**config.mk**
```make
export PLATFORM = ihp-sg13g2
export DESIGN_NAME = seg7_scan_driver
export DESIGN_NICKNAME = d
export VERILOG_FILES = /design/src/rtl/seg7_scan_driver.sv
export SDC_FILE = /design/constraint.sdc
export NUM_CORES = 1
export LEC_CHECK = 0
export ABC_AREA = 0
export BUFFER_PORTS_ARGS = -buffer_cell sg13g2_buf_2
export CAP_MARGIN = 5
export CORE_MARGIN = 25
export CORE_UTILIZATION = 35
export DETAILED_ROUTE_END_ITERATION = 7
export SETUP_SLACK_MARGIN = 0.5
export SLEW_MARGIN = 20
export SYNTH_ARGS = -nofsm -noshare
export SYNTH_HDL_FRONTEND = slang
export SYNTH_SLANG_ARGS = --single-unit
```
**constraint.sdc**
```tcl
create_clock -name clk -period 3.35 [get_ports clk]
set_clock_uncertainty 0.1 [all_clocks]
set_input_delay 0.67 -clock clk [delete_from_list [all_inputs] [get_ports clk]]
set_output_delay 0.67 -clock clk [all_outputs]
set_load 0.05 [all_outputs]
```
**src/rtl/seg7_scan_driver.sv**
```systemverilog
`default_nettype none
// ============================================================================
// Module   : seg7_scan_driver
// Purpose  : Time-multiplexed driver for an 8-digit common-anode 7-segment
//            display. Shows a 32-bit value as 8 hex digits. The value is
//            sampled once per frame so every digit of a frame comes from the
//            same snapshot. The first BLANK cycles of each digit slot keep
//            all anodes off to suppress ghosting.
// Revision : 1.0 - initial release
// ----------------------------------------------------------------------------
// Ports
//   clk        in   1  system clock, rising edge
//   rst        in   1  synchronous reset, active-high
//   value      in  32  value to display, nibble k -> digit k (0 = rightmost)
//   dp_mask    in   8  decimal point enable per digit, bit k -> digit k
//   hold       in   1  1 = keep the current snapshot at frame start
//   an         out  8  digit anodes, active-low, an[k] = digit k
//   seg        out  7  segment cathodes, active-low, seg[0]=a .. seg[6]=g
//   dp         out  1  decimal point cathode, active-low
//   frame_tick out  1  one-cycle pulse at the start of every frame
// ----------------------------------------------------------------------------
// Parameters
//   PRESCALE   clk cycles per digit slot, must be >= 2
//   BLANK      blanked cycles at the start of each slot, 1 <= BLANK < PRESCALE
// ----------------------------------------------------------------------------
// Build option
//   SEG7_LEADING_ZERO_BLANK_EN  when defined, digits above the highest
//                               nonzero nibble of the snapshot stay dark.
//                               Digit 0 is always shown.
// ============================================================================
module seg7_scan_driver #(
  parameter int PRESCALE = 100000,
  parameter int BLANK    = 4
) (
  input  logic        clk,
  input  logic        rst,
  input  logic [31:0] value,
  input  logic [7:0]  dp_mask,
  input  logic        hold,
  output logic [7:0]  an,
  output logic [6:0]  seg,
  output logic        dp,
  output logic        frame_tick
);

  // --------------------------------------------------------------------------
  // Constants
  // --------------------------------------------------------------------------
  localparam int unsigned c_PW = (PRESCALE > 2) ? $clog2(PRESCALE) : 1;

  localparam logic [c_PW-1:0] c_PMAX  = c_PW'(PRESCALE - 1);
  localparam logic [c_PW-1:0] c_BLANK = c_PW'(BLANK);
  localparam logic [c_PW-1:0] c_PONE  = c_PW'(1);

  localparam logic [7:0] c_AN_OFF  = 8'hFF;
  localparam logic [6:0] c_SEG_OFF = 7'h7F;

  // --------------------------------------------------------------------------
  // Hex to segment map, active-high, bit order gfedcba
  // --------------------------------------------------------------------------
  function automatic logic [6:0] hex_to_seg(input logic [3:0] nib);
    logic [6:0] s;
    case (nib)
      4'h0:    s = 7'h3F;
      4'h1:    s = 7'h06;
      4'h2:    s = 7'h5B;
      4'h3:    s = 7'h4F;
      4'h4:    s = 7'h66;
      4'h5:    s = 7'h6D;
      4'h6:    s = 7'h7D;
      4'h7:    s = 7'h07;
      4'h8:    s = 7'h7F;
      4'h9:    s = 7'h6F;
      4'hA:    s = 7'h77;
      4'hB:    s = 7'h7C;
      4'hC:    s = 7'h39;
      4'hD:    s = 7'h5E;
      4'hE:    s = 7'h79;
      default: s = 7'h71;
    endcase
    return s;
  endfunction

  // --------------------------------------------------------------------------
  // State
  // --------------------------------------------------------------------------
  logic [c_PW-1:0] r_p;          // cycle within the current digit slot
  logic [2:0]      r_i;          // digit currently being scanned
  logic [31:0]     r_snap_val;   // frame-coherent copy of value
  logic [7:0]      r_snap_dp;    // frame-coherent copy of dp_mask
  logic [7:0]      r_an;
  logic [6:0]      r_seg;
  logic            r_dp;
  logic            r_frame_tick;

  // --------------------------------------------------------------------------
  // Combinational helpers
  // --------------------------------------------------------------------------
  logic            w_slot_end;
  logic            w_frame_start;
  logic            w_snap_load;
  logic            w_active;
  logic            w_show;
  logic [3:0]      w_nib;
  logic [6:0]      w_hex;
  logic [7:0]      w_an_nxt;
  logic [6:0]      w_seg_nxt;
  logic            w_dp_nxt;

  assign w_slot_end    = (r_p == c_PMAX);
  assign w_frame_start = (r_p == '0) && (r_i == 3'd0);
  assign w_snap_load   = w_frame_start && !hold;

  // The snapshot changes on the edge that ends p==0 of digit 0. Output for
  // that slot stays blank until p reaches BLANK (>= 1), so the swap is never
  // visible part-way through a digit.
  assign w_active      = (r_p >= c_BLANK);

  assign w_nib         = r_snap_val[{r_i, 2'b00} +: 4];
  assign w_hex         = hex_to_seg(w_nib);

`ifdef SEG7_LEADING_ZERO_BLANK_EN
  // Highest nonzero nibble of the snapshot; stays 0 for an all-zero value
  // so digit 0 is always lit.
  logic [2:0] w_h;

  always_comb begin
    w_h = 3'd0;
    for (int k = 1; k < 8; k++) begin
      if (r_snap_val[4*k +: 4] != 4'h0) begin
        w_h = 3'(k);
      end
    end
  end

  assign w_show = (r_i <= w_h);
`else
  assign w_show = 1'b1;
`endif

  // --------------------------------------------------------------------------
  // Next output value, registered below for one cycle of latency
  // --------------------------------------------------------------------------
  always_comb begin
    w_an_nxt  = c_AN_OFF;
    w_seg_nxt = c_SEG_OFF;
    w_dp_nxt  = 1'b1;
    if (w_active && w_show) begin
      w_an_nxt  = ~(8'h01 << r_i);
      w_seg_nxt = ~w_hex;
      w_dp_nxt  = ~r_snap_dp[r_i];
    end
  end

  // --------------------------------------------------------------------------
  // Prescaler and digit index
  // --------------------------------------------------------------------------
  always_ff @(posedge clk) begin
    if (rst) begin
      r_p <= '0;
      r_i <= 3'd0;
    end else if (w_slot_end) begin
      r_p <= '0;
      r_i <= r_i + 3'd1;   // natural 3-bit wrap from digit 7 to digit 0
    end else begin
      r_p <= r_p + c_PONE;
    end
  end

  // --------------------------------------------------------------------------
  // Frame snapshot
  // --------------------------------------------------------------------------
  always_ff @(posedge clk) begin
    if (rst) begin
      r_snap_val <= 32'h0;
      r_snap_dp  <= 8'h0;
    end else if (w_snap_load) begin
      r_snap_val <= value;
      r_snap_dp  <= dp_mask;
    end
  end

  // --------------------------------------------------------------------------
  // Registered outputs
  // --------------------------------------------------------------------------
  always_ff @(posedge clk) begin
    if (rst) begin
      r_an         <= c_AN_OFF;
      r_seg        <= c_SEG_OFF;
      r_dp         <= 1'b1;
      r_frame_tick <= 1'b0;
    end else begin
      r_an         <= w_an_nxt;
      r_seg        <= w_seg_nxt;
      r_dp         <= w_dp_nxt;
      r_frame_tick <= w_frame_start;   // pulses even while hold is set
    end
  end

  assign an         = r_an;
  assign seg        = r_seg;
  assign dp         = r_dp;
  assign frame_tick = r_frame_tick;

endmodule
`default_nettype wire

```
==> out/results.ini, run 1 <==
[outcome]
outcome=complete, but fails checks
violations=fanout limit

[routing]
drt-initial-drc-count=139
drc=0
wl_per_cell_um=22.0
drt_first_pass_iters=4
ant_nets=0
via_per_inst=5.31
totalWireLength_um=12300
vias=2975

[floorplan]
die_x_um=190
die_area_um2=35900
dieHeight_um=190
core_um2=18900
taps=0
top_level_ports=60
rows=36
start_util_pct=36.1

[power_and_ir_drop]
combinationalPowerShare_pct=5.4
internal_power_mw=2.03
peakVddDrop_uv=6660
p_sw_share_pct=15.8
cellLeakagePower_nw=680
power_switching_mw=0.382
p_clk_share_pct=41.6
p_per_area_nw_per_um2=280
seq_power_share_pct=53.0

[global_routing]
grt_usage_pct=4.93
antenna_found_initial=0
grt_pass1_wl_um=20200
grt_pass1_vias=3216
grt_max_degree=17
globalRouteOverflowTotal=0

[place]
pre_cts_ws_ps=1500
dpl.hpwl_um=10000
io_buffers=59
placed_area_um2=7850
routabilityCongestion=0.506

[clock_network]
clock_path_buffers=2
cts_tree=built
path_clk_slew_ps=30
cts_sinks=77
cts_buffers=17
postCtsHoldBufs=0
ctsRootBufferMaster=buf_8
h-tree-depth=4
ctsResizeCount=0
post-cts-setup-buffers=0
clk_latency_ps=290

[sta]
worst_pin_slew_ps=272
drv_fanout=1
hold_viol=0
post-route-period-util_pct=55.4
slew_headroom_pct=89.1
max_clock_freq_mhz=539
slew_violations=0
rsz0062_at_grt=no
setup-violations-final=0
finalCriticalPeriod_ps=1860
final.setup.worst_slack_ps=1490
setup_tns_ps=0

[worst_setup_path]
r2r_cells=8
crit_arrival_ps=1920
cp_max_fo=8
r2r_start=r_p[5]$_SDFF_PP0_
cp_slowest_cell=nor2b_1
reg2reg_to=r_snap_val[10]$_SDFFE_PP0P_
critPathKind=flop to flop
endpoint_kind=flop
path_cells=nor4_2 -> nand4_1 -> nor4_2 -> nor2b_1 -> buf_1 -> buf_1 -> nand2_1 -> a21oi_1
crit_buf_inv=2
endpoint=r_snap_val[10]$_SDFFE_PP0P_
reg2reg_slack_ps=1490
cp_data_required_time_ps=3420
path_delay_family=simple AND/OR/NAND/NOR gates
critPathLaunch=r_p[5]$_SDFF_PP0_
crit_path_start_kind=flop
cp_num_cells=8
slowest_delay_ps=250

[finish]
postLayoutCoreUtil_pct=45.7
layout-drive-gt1-share_pct=14.5
final_cell_area_um2=8620
area_growth_pct=26.5
final_nets=602
insertedDiodeCount=0

[synthesis]
yosys.area.top_type=dfrbpq_1
synth-seq-cells=77
ys_seq_area_share_pct=55.4
synth_cell_types=32
yosys-top-cells-count=nand2_1, dfrbpq_1, a21oi_1
synthDominantCellAreaShare_pct=55.4
synth.avg_cell_area_um2=17.0
netlist_instances=401
synthTopCellsByArea=dfrbpq_1, nand2_1, a21oi_1
synth_most_common_cell=nand2_1
synth_top_flop_cell=dfrbpq_1
synth_warnings=1
syn_area_um2=6810

[job]
max_cap_violations=0

[min_path]
hp-class=flop to flop

[stage by stage]
step	hold WS, ps	total power, mW	instances
after global placement	188	1.42	540
final	197	2.42	560
after floorplan	175	1.38	477
after detailed placement	194	1.42	540
after CTS	201	2.44	560
after global routing	218	2.50	560
[layout make-up]
type | instances | area (µm²)
timing repair buffer | 89 | 753
sequential | 77 | 3770
fill | 1142 | 10300
clock inverter | 3 | 16.3
tie | 77 | 559
clock buffer | 17 | 749
multi-input combinational | 294 | 2750
inverter | 3 | 16.3
[cells by family after synthesis]
kind of cell           count (synthesis)  synth area share [%]
other                                  1                 0.107
AND/OR/NAND/NOR                      200                  24.6
buffers and inverters                 29                  4.13
AO/OA/AOI/OAI                         68                  9.35
flip-flops                            77                  55.4
multiplexers                           7                  2.45
XOR/XNOR                              19                  4.05
[state kept, by name, summed over array words and instances (netlist names)]
register,flops
an,8
dp,1
frame_tick,1
r_i,3
r_p,17
r_snap_dp,8
r_snap_val,32
seg,7
[cells in the final DEF, fill, tap and decap left out, types with 3 or more instances in the layout]
cell	netlist	layout
nor2b_1	5	5
a221oi_1	3	3
nand2b_1	12	12
buf_2	6	59
xor2_1	9	9
nand3b_1	5	5
a21oi_1	53	53
or3_1	3	3
mux2_1	5	5
nand2_1	100	100
nor3_1	3	3
o21ai_1	10	10
nand3_1	13	13
tiehi	1	77
xnor2_1	10	10
nand4_1	7	7
buf_16	0	16
and2_1	8	8
buf_1	16	30
dfrbpq_1	77	77
inv_1	3	6
nor2_1	32	32
[worst min path at each step]
stage | startpoint | to | slack, ps | depth (start not counted)
finish | r_snap_val[30]$_SDFFE_PP0P_ | r_snap_val[30]$_SDFFE_PP0P_ | 200 | 2
global route | r_snap_dp[7]$_SDFFE_PP0P_ | r_snap_dp[7]$_SDFFE_PP0P_ | 220 | 2
CTS | r_snap_val[3]$_SDFFE_PP0P_ | r_snap_val[3]$_SDFFE_PP0P_ | 200 | 2
detailed placement | r_snap_val[3]$_SDFFE_PP0P_ | r_snap_val[3]$_SDFFE_PP0P_ | 190 | 2
global placement | r_snap_val[28]$_SDFFE_PP0P_ | r_snap_val[28]$_SDFFE_PP0P_ | 190 | 2
floorplan | r_snap_val[28]$_SDFFE_PP0P_ | r_snap_val[28]$_SDFFE_PP0P_ | 180 | 2
[metal layers]
| layer | up-vias | part of all wire [%] | wire length [µm] | global-route usage, % |
|---|---|---|---|---|
| Metal1 | 1646 | - | - | - |
| Metal3 | 48 | 46 | 5670 | 8.11 |
| Metal5 | - | 0 | 0 | 0 |
| Metal4 | 0 | 2.5 | 309 | 0 |
| Metal2 | 1281 | 51 | 6340 | 12.0 |
[power groups by stage]
stage	logic [mW]	registers, mW	clock network, mW
floorplan	0.0901	1.29	0
global placement	0.127	1.29	0
detailed placement	0.130	1.29	0
CTS	0.130	1.28	1.02
global route	0.148	1.29	1.06
finish	0.130	1.28	1.00
[worst register-to-register path: stages, from the launching register on]
cell and delay, ps:
dfrbpq_1 210, nor4_2 180, nand4_1 230, nor4_2 200, nor2b_1 250, buf_1 210, buf_1 190, nand2_1 90
a21oi_1 80
(Power assumes the default switching activity.)
==> inputs of run 2 (changes only) <==
==> constraint.sdc (replaced) <==
create_clock -name clk -period 1.75 [get_ports clk]
set_clock_uncertainty 0.1 [all_clocks]
set_input_delay 0.35 -clock clk [delete_from_list [all_inputs] [get_ports clk]]
set_output_delay 0.35 -clock clk [all_outputs]
set_load 0.05 [all_outputs]
==> out/results.ini, run 2 (synthesis gave the netlist of run 1 again) <==
[global_routing]
antenna_found_initial=0  ; unchanged
grt_pass1_vias=3443  ; +7.1%
grt_max_degree=17  ; unchanged
globalRouteOverflowTotal=0  ; unchanged
grt_pass1_wl_um=21700  ; +7.3%
grt_usage_pct=5.31  ; +0.37 points

[routing]
vias=3322  ; +12%
drt_first_pass_iters=4  ; unchanged
metal4_wirelength_um=424  ; +37%
via_per_inst=5.17  ; -2.7%
totalWireLength_um=14500  ; +18%
ant_nets=0  ; unchanged
wirelength_metal2_um=8070  ; +27%
drc=0  ; unchanged
route.metal3.wl_um=5980  ; +5.6%
drt-initial-drc-count=208  ; +50%
wl_per_cell_um=22.5  ; +2.4%

[worst_setup_path]
path_delay_family=buffers and inverters
cp_max_fo=8  ; unchanged
path_common_cell=buf_1
r2r_start=r_p[15]$_SDFF_PP0_
slowest_delay_ps=230  ; -20 ps
crit_buf_inv=8  ; +6
endpoint_kind=flop
cp_data_required_time_ps=1830  ; -1590 ps
critPathLaunch=r_p[15]$_SDFF_PP0_
cp_slowest_cell=nand4_1
critPathKind=flop to flop
crit_arrival_ps=1630  ; -290 ps
crit_path_start_kind=flop
path_cells=nor4_2 -> nand4_1 -> buf_1 -> buf_1 -> buf_1 -> buf_1 -> buf_1 -> buf_1 -> buf_2 -> nor2b_2 -> buf_8 -> nand4_1

[finish]
largest_reg_flops=32  ; unchanged
reg_top3=r_snap_val: 32 flops, r_p: 17 flops
area_growth_pct=53.8
postLayoutCoreUtil_pct=55.5  ; +9.8 points
final_nets=673  ; +12%
insertedDiodeCount=0  ; unchanged
final_cell_mix=buf_2, tiehi, nand2_2, buf_1, dfrbpq_1
max_flop_register=r_snap_val
stdcell_count=643  ; +15%
final_common_cell=buf_2
layout-drive-gt1-share_pct=43.2  ; +29 points

[min_path]
min_from=value[18]
hp-class=input pin to flop

[floorplan]
die_x_um=190  ; unchanged
dieHeight_um=190  ; unchanged
rows=36  ; unchanged
top_level_ports=60  ; unchanged
die_area_um2=35900  ; unchanged
taps=0  ; unchanged
core_um2=18900  ; unchanged
start_util_pct=36.1  ; unchanged

[power_and_ir_drop]
finalPower_mw=4.99  ; +110%
cellLeakagePower_nw=612  ; -9.9%
peakVddDrop_uv=8330  ; +25%
p_per_area_nw_per_um2=476  ; +70%

[outcome]
violations=fanout limit
outcome=complete, but fails checks

[clock_network]
clock_path_buffers=2  ; unchanged
cts_buffers=17  ; unchanged
cts_tree=built
clk_latency_ps=290  ; about the same
postCtsHoldBufs=0  ; unchanged
path_clk_slew_ps=30  ; about the same
h-tree-depth=4  ; unchanged
ctsRootBufferMaster=buf_8
cts_sinks=77  ; unchanged

[sta]
setup_tns_ps=0  ; unchanged
setup-violations-final=0  ; unchanged
worst_pin_slew_ps=235  ; -36.9 ps
hold_viol=0  ; unchanged
drv_fanout=1  ; unchanged
rsz0062_at_grt=yes
post-route-period-util_pct=88.6  ; +33 points
fin_hold_ws_ps=126  ; -71.6 ps
max_clock_freq_mhz=645  ; +20%
slew_headroom_pct=90.6  ; +1.5 points
slew_violations=0  ; unchanged
finalCriticalPeriod_ps=1550  ; -305 ps

[place]
dp_cells=547  ; +1.3%
io_buffers=59  ; unchanged
routabilityCongestion=0.497  ; -1.7%
dpl.hpwl_um=9850  ; -1.7%

[job]
max_cap_violations=0  ; unchanged

-- run 2: worst reg2reg max path, stage delays in order, from the launching register on --
cell      delay (ps)
dfrbpq_1         210
nor4_2           140
nand4_1          230
buf_1            130
buf_1             70
buf_1             60
buf_1             60
buf_1             70
buf_1             70
buf_2             80
nor2b_2          100
buf_8             90
nand4_1           40
-- run 2: layout make-up --
| cell class | count | area, µm² |
|---|---|---|
| tie | 77 | 559 |
| sequential | 77 | 3800 |
| inverter | 3 | 16.3 |
| multi-input combinational | 294 | 3330 |
| timing repair buffer | 160 | 1920 |
| clock buffer | 29 | 836 |
| clock inverter | 3 | 16.3 |
| fill | 1000 | 8400 |
-- run 2: report_power, final --
| part | switching (mW) | internal (mW) | total, mW |
|---|---|---|---|
| combinational | 0.232 | 0.256 | 0.488 |
| sequential | 0.0297 | 2.43 | 2.46 |
| clock | 0.589 | 1.45 | 2.04 |
-- run 2: what timing repair did --
item	CTS	global route
gates cloned	0	0
pin swaps	23	36
setup buffers	46	18
endpoints found under the setup margin	62	72
resized for setup	84	93
-- run 2: per-layer routing --
metal   share of wire, %  track usage (%)
Metal5                 0                0
Metal4               2.9            0.222
Metal3                41             8.13
Metal2                56             13.5
-- run 2: worst paths after layout --
kind                                      end  slack [ps]  cells after the start
setup / recovery            seg[6]$_SDFF_PP1_         200                     12
setup reg to reg            seg[6]$_SDFF_PP1_         200                     12
hold reg to reg             r_p[0]$_SDFF_PP0_         190                      1
hold / removal    r_snap_val[18]$_SDFFE_PP0P_         130                      3
-- run 2: metrics by stage --
stage / cell area (µm²) / setup WS (ps)
after floorplan: 7580 / 418
after global placement: 8120 / 117
after detailed placement: 8120 / 87.5
after CTS: 9840 / 218
after global routing: 10500 / 109
final: 10500 / 200
==> inputs of run 3 (changes only) <==
--- a/config.mk
+++ b/config.mk
@@ -11,6 +11,7 @@
 export CORE_MARGIN = 25
 export CORE_UTILIZATION = 35
 export DETAILED_ROUTE_END_ITERATION = 7
+export PLACE_DENSITY = 0.57
 export SETUP_SLACK_MARGIN = 0.5
 export SLEW_MARGIN = 20
 export SYNTH_ARGS = -nofsm -noshare
==> out/results.ini, run 3 (synthesis gave the netlist of run 1 again) <==
[worst_setup_path]
critPathLaunch=r_p[12]$_SDFF_PP0_
r2r_cells=8  ; -4
reg2reg_to=r_snap_dp[3]$_SDFFE_PP0P_
reg2reg_slack_ps=220  ; +20 ps
critPathKind=flop to flop
path_cells=nor4_2 -> nand4_1 -> nor4_2 -> nor2b_2 -> buf_8 -> buf_16 -> nand2_2 -> a21oi_2
endpoint_kind=flop
slowest_delay_ps=220  ; about the same
path_delay_family=simple AND/OR/NAND/NOR gates
crit_path_start_kind=flop
crit_arrival_ps=1590  ; -40 ps
endpoint=r_snap_dp[3]$_SDFFE_PP0P_
cp_num_cells=8  ; -4
path_common_cell=nor4_2
cp_data_required_time_ps=1810  ; -20 ps
cp_slowest_cell=nand4_1
crit_buf_inv=2  ; -6
cp_max_fo=8  ; unchanged
r2r_start=r_p[12]$_SDFF_PP0_

[sta]
max_clock_freq_mhz=653  ; +1.2%
fin_hold_ws_ps=120  ; -5.32 ps
setup_tns_ps=0  ; unchanged
hold_viol=0  ; unchanged
post-route-period-util_pct=87.5  ; -1.1 points
setup-violations-final=0  ; unchanged
slew_headroom_pct=89.6  ; -0.99 points
worst_pin_slew_ps=260  ; +24.9 ps
finalCriticalPeriod_ps=1530  ; -18.4 ps
final.setup.worst_slack_ps=218  ; +18.4 ps
drv_fanout=1  ; unchanged
rsz0062_at_grt=yes
slew_violations=0  ; unchanged

[routing]
drc=0  ; unchanged
metal4_wirelength_um=339  ; -20%
wirelength_metal2_um=8330  ; +3.2%
ant_nets=0  ; unchanged
drt-initial-drc-count=138  ; -34%
vias=3331  ; +0.27%
totalWireLength_um=14900  ; +2.8%
wl_per_cell_um=23.1  ; +2.7%
drt_first_pass_iters=4  ; unchanged
via_per_inst=5.17  ; +0.12%
route.metal3.wl_um=6200  ; +3.7%

[global_routing]
grt_usage_pct=5.53  ; +0.22 points
grt_max_degree=17  ; unchanged
grt_pass1_wl_um=22500  ; +3.8%
top_usage_layer=Metal2
grt_use_metal2_pct=14.2  ; +0.69 points
grt_pass1_vias=3449  ; +0.17%
globalRouteOverflowTotal=0  ; unchanged
antenna_found_initial=0  ; unchanged
grt_use_metal4_pct=0.0863  ; -0.14 points
grt_use_metal3_pct=8.49  ; +0.36 points

[outcome]
violations=fanout limit
outcome=complete, but fails checks

[finish]
final_common_cell=tiehi
largest_reg_flops=32  ; unchanged
final_cell_mix=tiehi, buf_2, buf_1, dfrbpq_1, nand2_1
reg_top3=r_snap_val: 32 flops, r_p: 17 flops
multi_input_area_um2=3240  ; -2.8%
layout-drive-gt1-share_pct=38.4  ; -4.9 points
insertedDiodeCount=0  ; unchanged
area_growth_pct=50.4
max_flop_register=r_snap_val
fill_cells=1051  ; +5.1%
final_nets=674  ; +0.15%
final_cell_area_um2=10200  ; -2.2%
seq_area_um2=3800  ; unchanged

[clock_network]
path_clk_slew_ps=30  ; about the same
cts_sinks=77  ; unchanged
cts_tree=built
cts_buffers=17  ; unchanged
clk_latency_ps=300  ; about the same
ctsRootBufferMaster=buf_8
postCtsHoldBufs=0  ; unchanged
h-tree-depth=4  ; unchanged
clock_path_buffers=2  ; unchanged

[power_and_ir_drop]
p_per_area_nw_per_um2=481  ; +1.1%
cellLeakagePower_nw=613  ; about the same
peakVddDrop_uv=6280  ; -25%

[floorplan]
core_um2=18900  ; unchanged
rows=36  ; unchanged
die_x_um=190  ; unchanged
dieHeight_um=190  ; unchanged
top_level_ports=60  ; unchanged
die_area_um2=35900  ; unchanged
start_util_pct=36.1  ; unchanged
taps=0  ; unchanged

[job]
max_cap_violations=0  ; unchanged

[place]
dpl.hpwl_um=10500  ; +7.1%
io_buffers=59  ; unchanged
pre_cts_ws_ps=73.0  ; -14.5 ps
routabilityCongestion=0.495  ; -0.40%
placed_area_um2=8180  ; +0.76%

[min_path]
hp-class=input pin to flop

==> run 3: cell count changes in the layout (fill, tap and decap cells not counted), sizes merged <==
cell | before | now
buf | 189 | 190
==> run 3: how the worst min path moves through the flow <==
stage,from,endpoint,cells past startpoint
2_1_floorplan,r_p[0]$_SDFF_PP0_,r_p[0]$_SDFF_PP0_,1
3_3_place_gp,r_snap_val[26]$_SDFFE_PP0P_,r_snap_val[26]$_SDFFE_PP0P_,2
3_5_place_dp,r_snap_val[10]$_SDFFE_PP0P_,r_snap_val[10]$_SDFFE_PP0P_,2
4_1_cts,dp_mask[0],r_snap_dp[0]$_SDFFE_PP0P_,3
5_1_grt,value[4],r_snap_val[4]$_SDFFE_PP0P_,3
6_report,value[4],r_snap_val[4]$_SDFFE_PP0P_,3
==> run 3: report_power, final <==
group	switching (mW)	internal, mW
registers	0.0235	2.43
clock network	0.594	1.45
logic	0.219	0.213
==> run 3: final cells by class <==
cell class	count	area share [%]
Timing Repair Buffer	161	17.4
Sequential cell	77	37.1
Multi-Input combinational cell	294	31.6
Inverter	3	0.159
Clock inverter	3	0.159
Clock buffer	29	8.16
Tie cell	77	5.45
==> run 3: layer usage <==
metal / share of wire, % / vias to the layer above
Metal1: - / 1803
Metal4: 2.3 / 6
Metal3: 42 / 62
Metal2: 56 / 1460
Metal5: 0.081 / -
==> run 3: through the flow <==
stage	utilization [%]	instances	total power, mW
finish	54.3	644	4.93
global route	54.3	644	5.09
CTS	51.5	622	4.91
detailed placement	43.3	551	2.76
global placement	43.3	551	2.76
floorplan	-	477	2.67
==> run 3: tightest hold or removal path, delay by kind of cell <==
family,cells,cell delay (ps)
buffers and inverters,1,60
AO/OA/AOI/OAI,1,40
AND/OR/NAND/NOR,1,30
==> run 3: what timing repair did <==
item	4_1_cts	5_1_grt
gates resized for setup	64	71
pin swaps	26	32
setup buffers	39	22
setup endpoints to repair	64	73
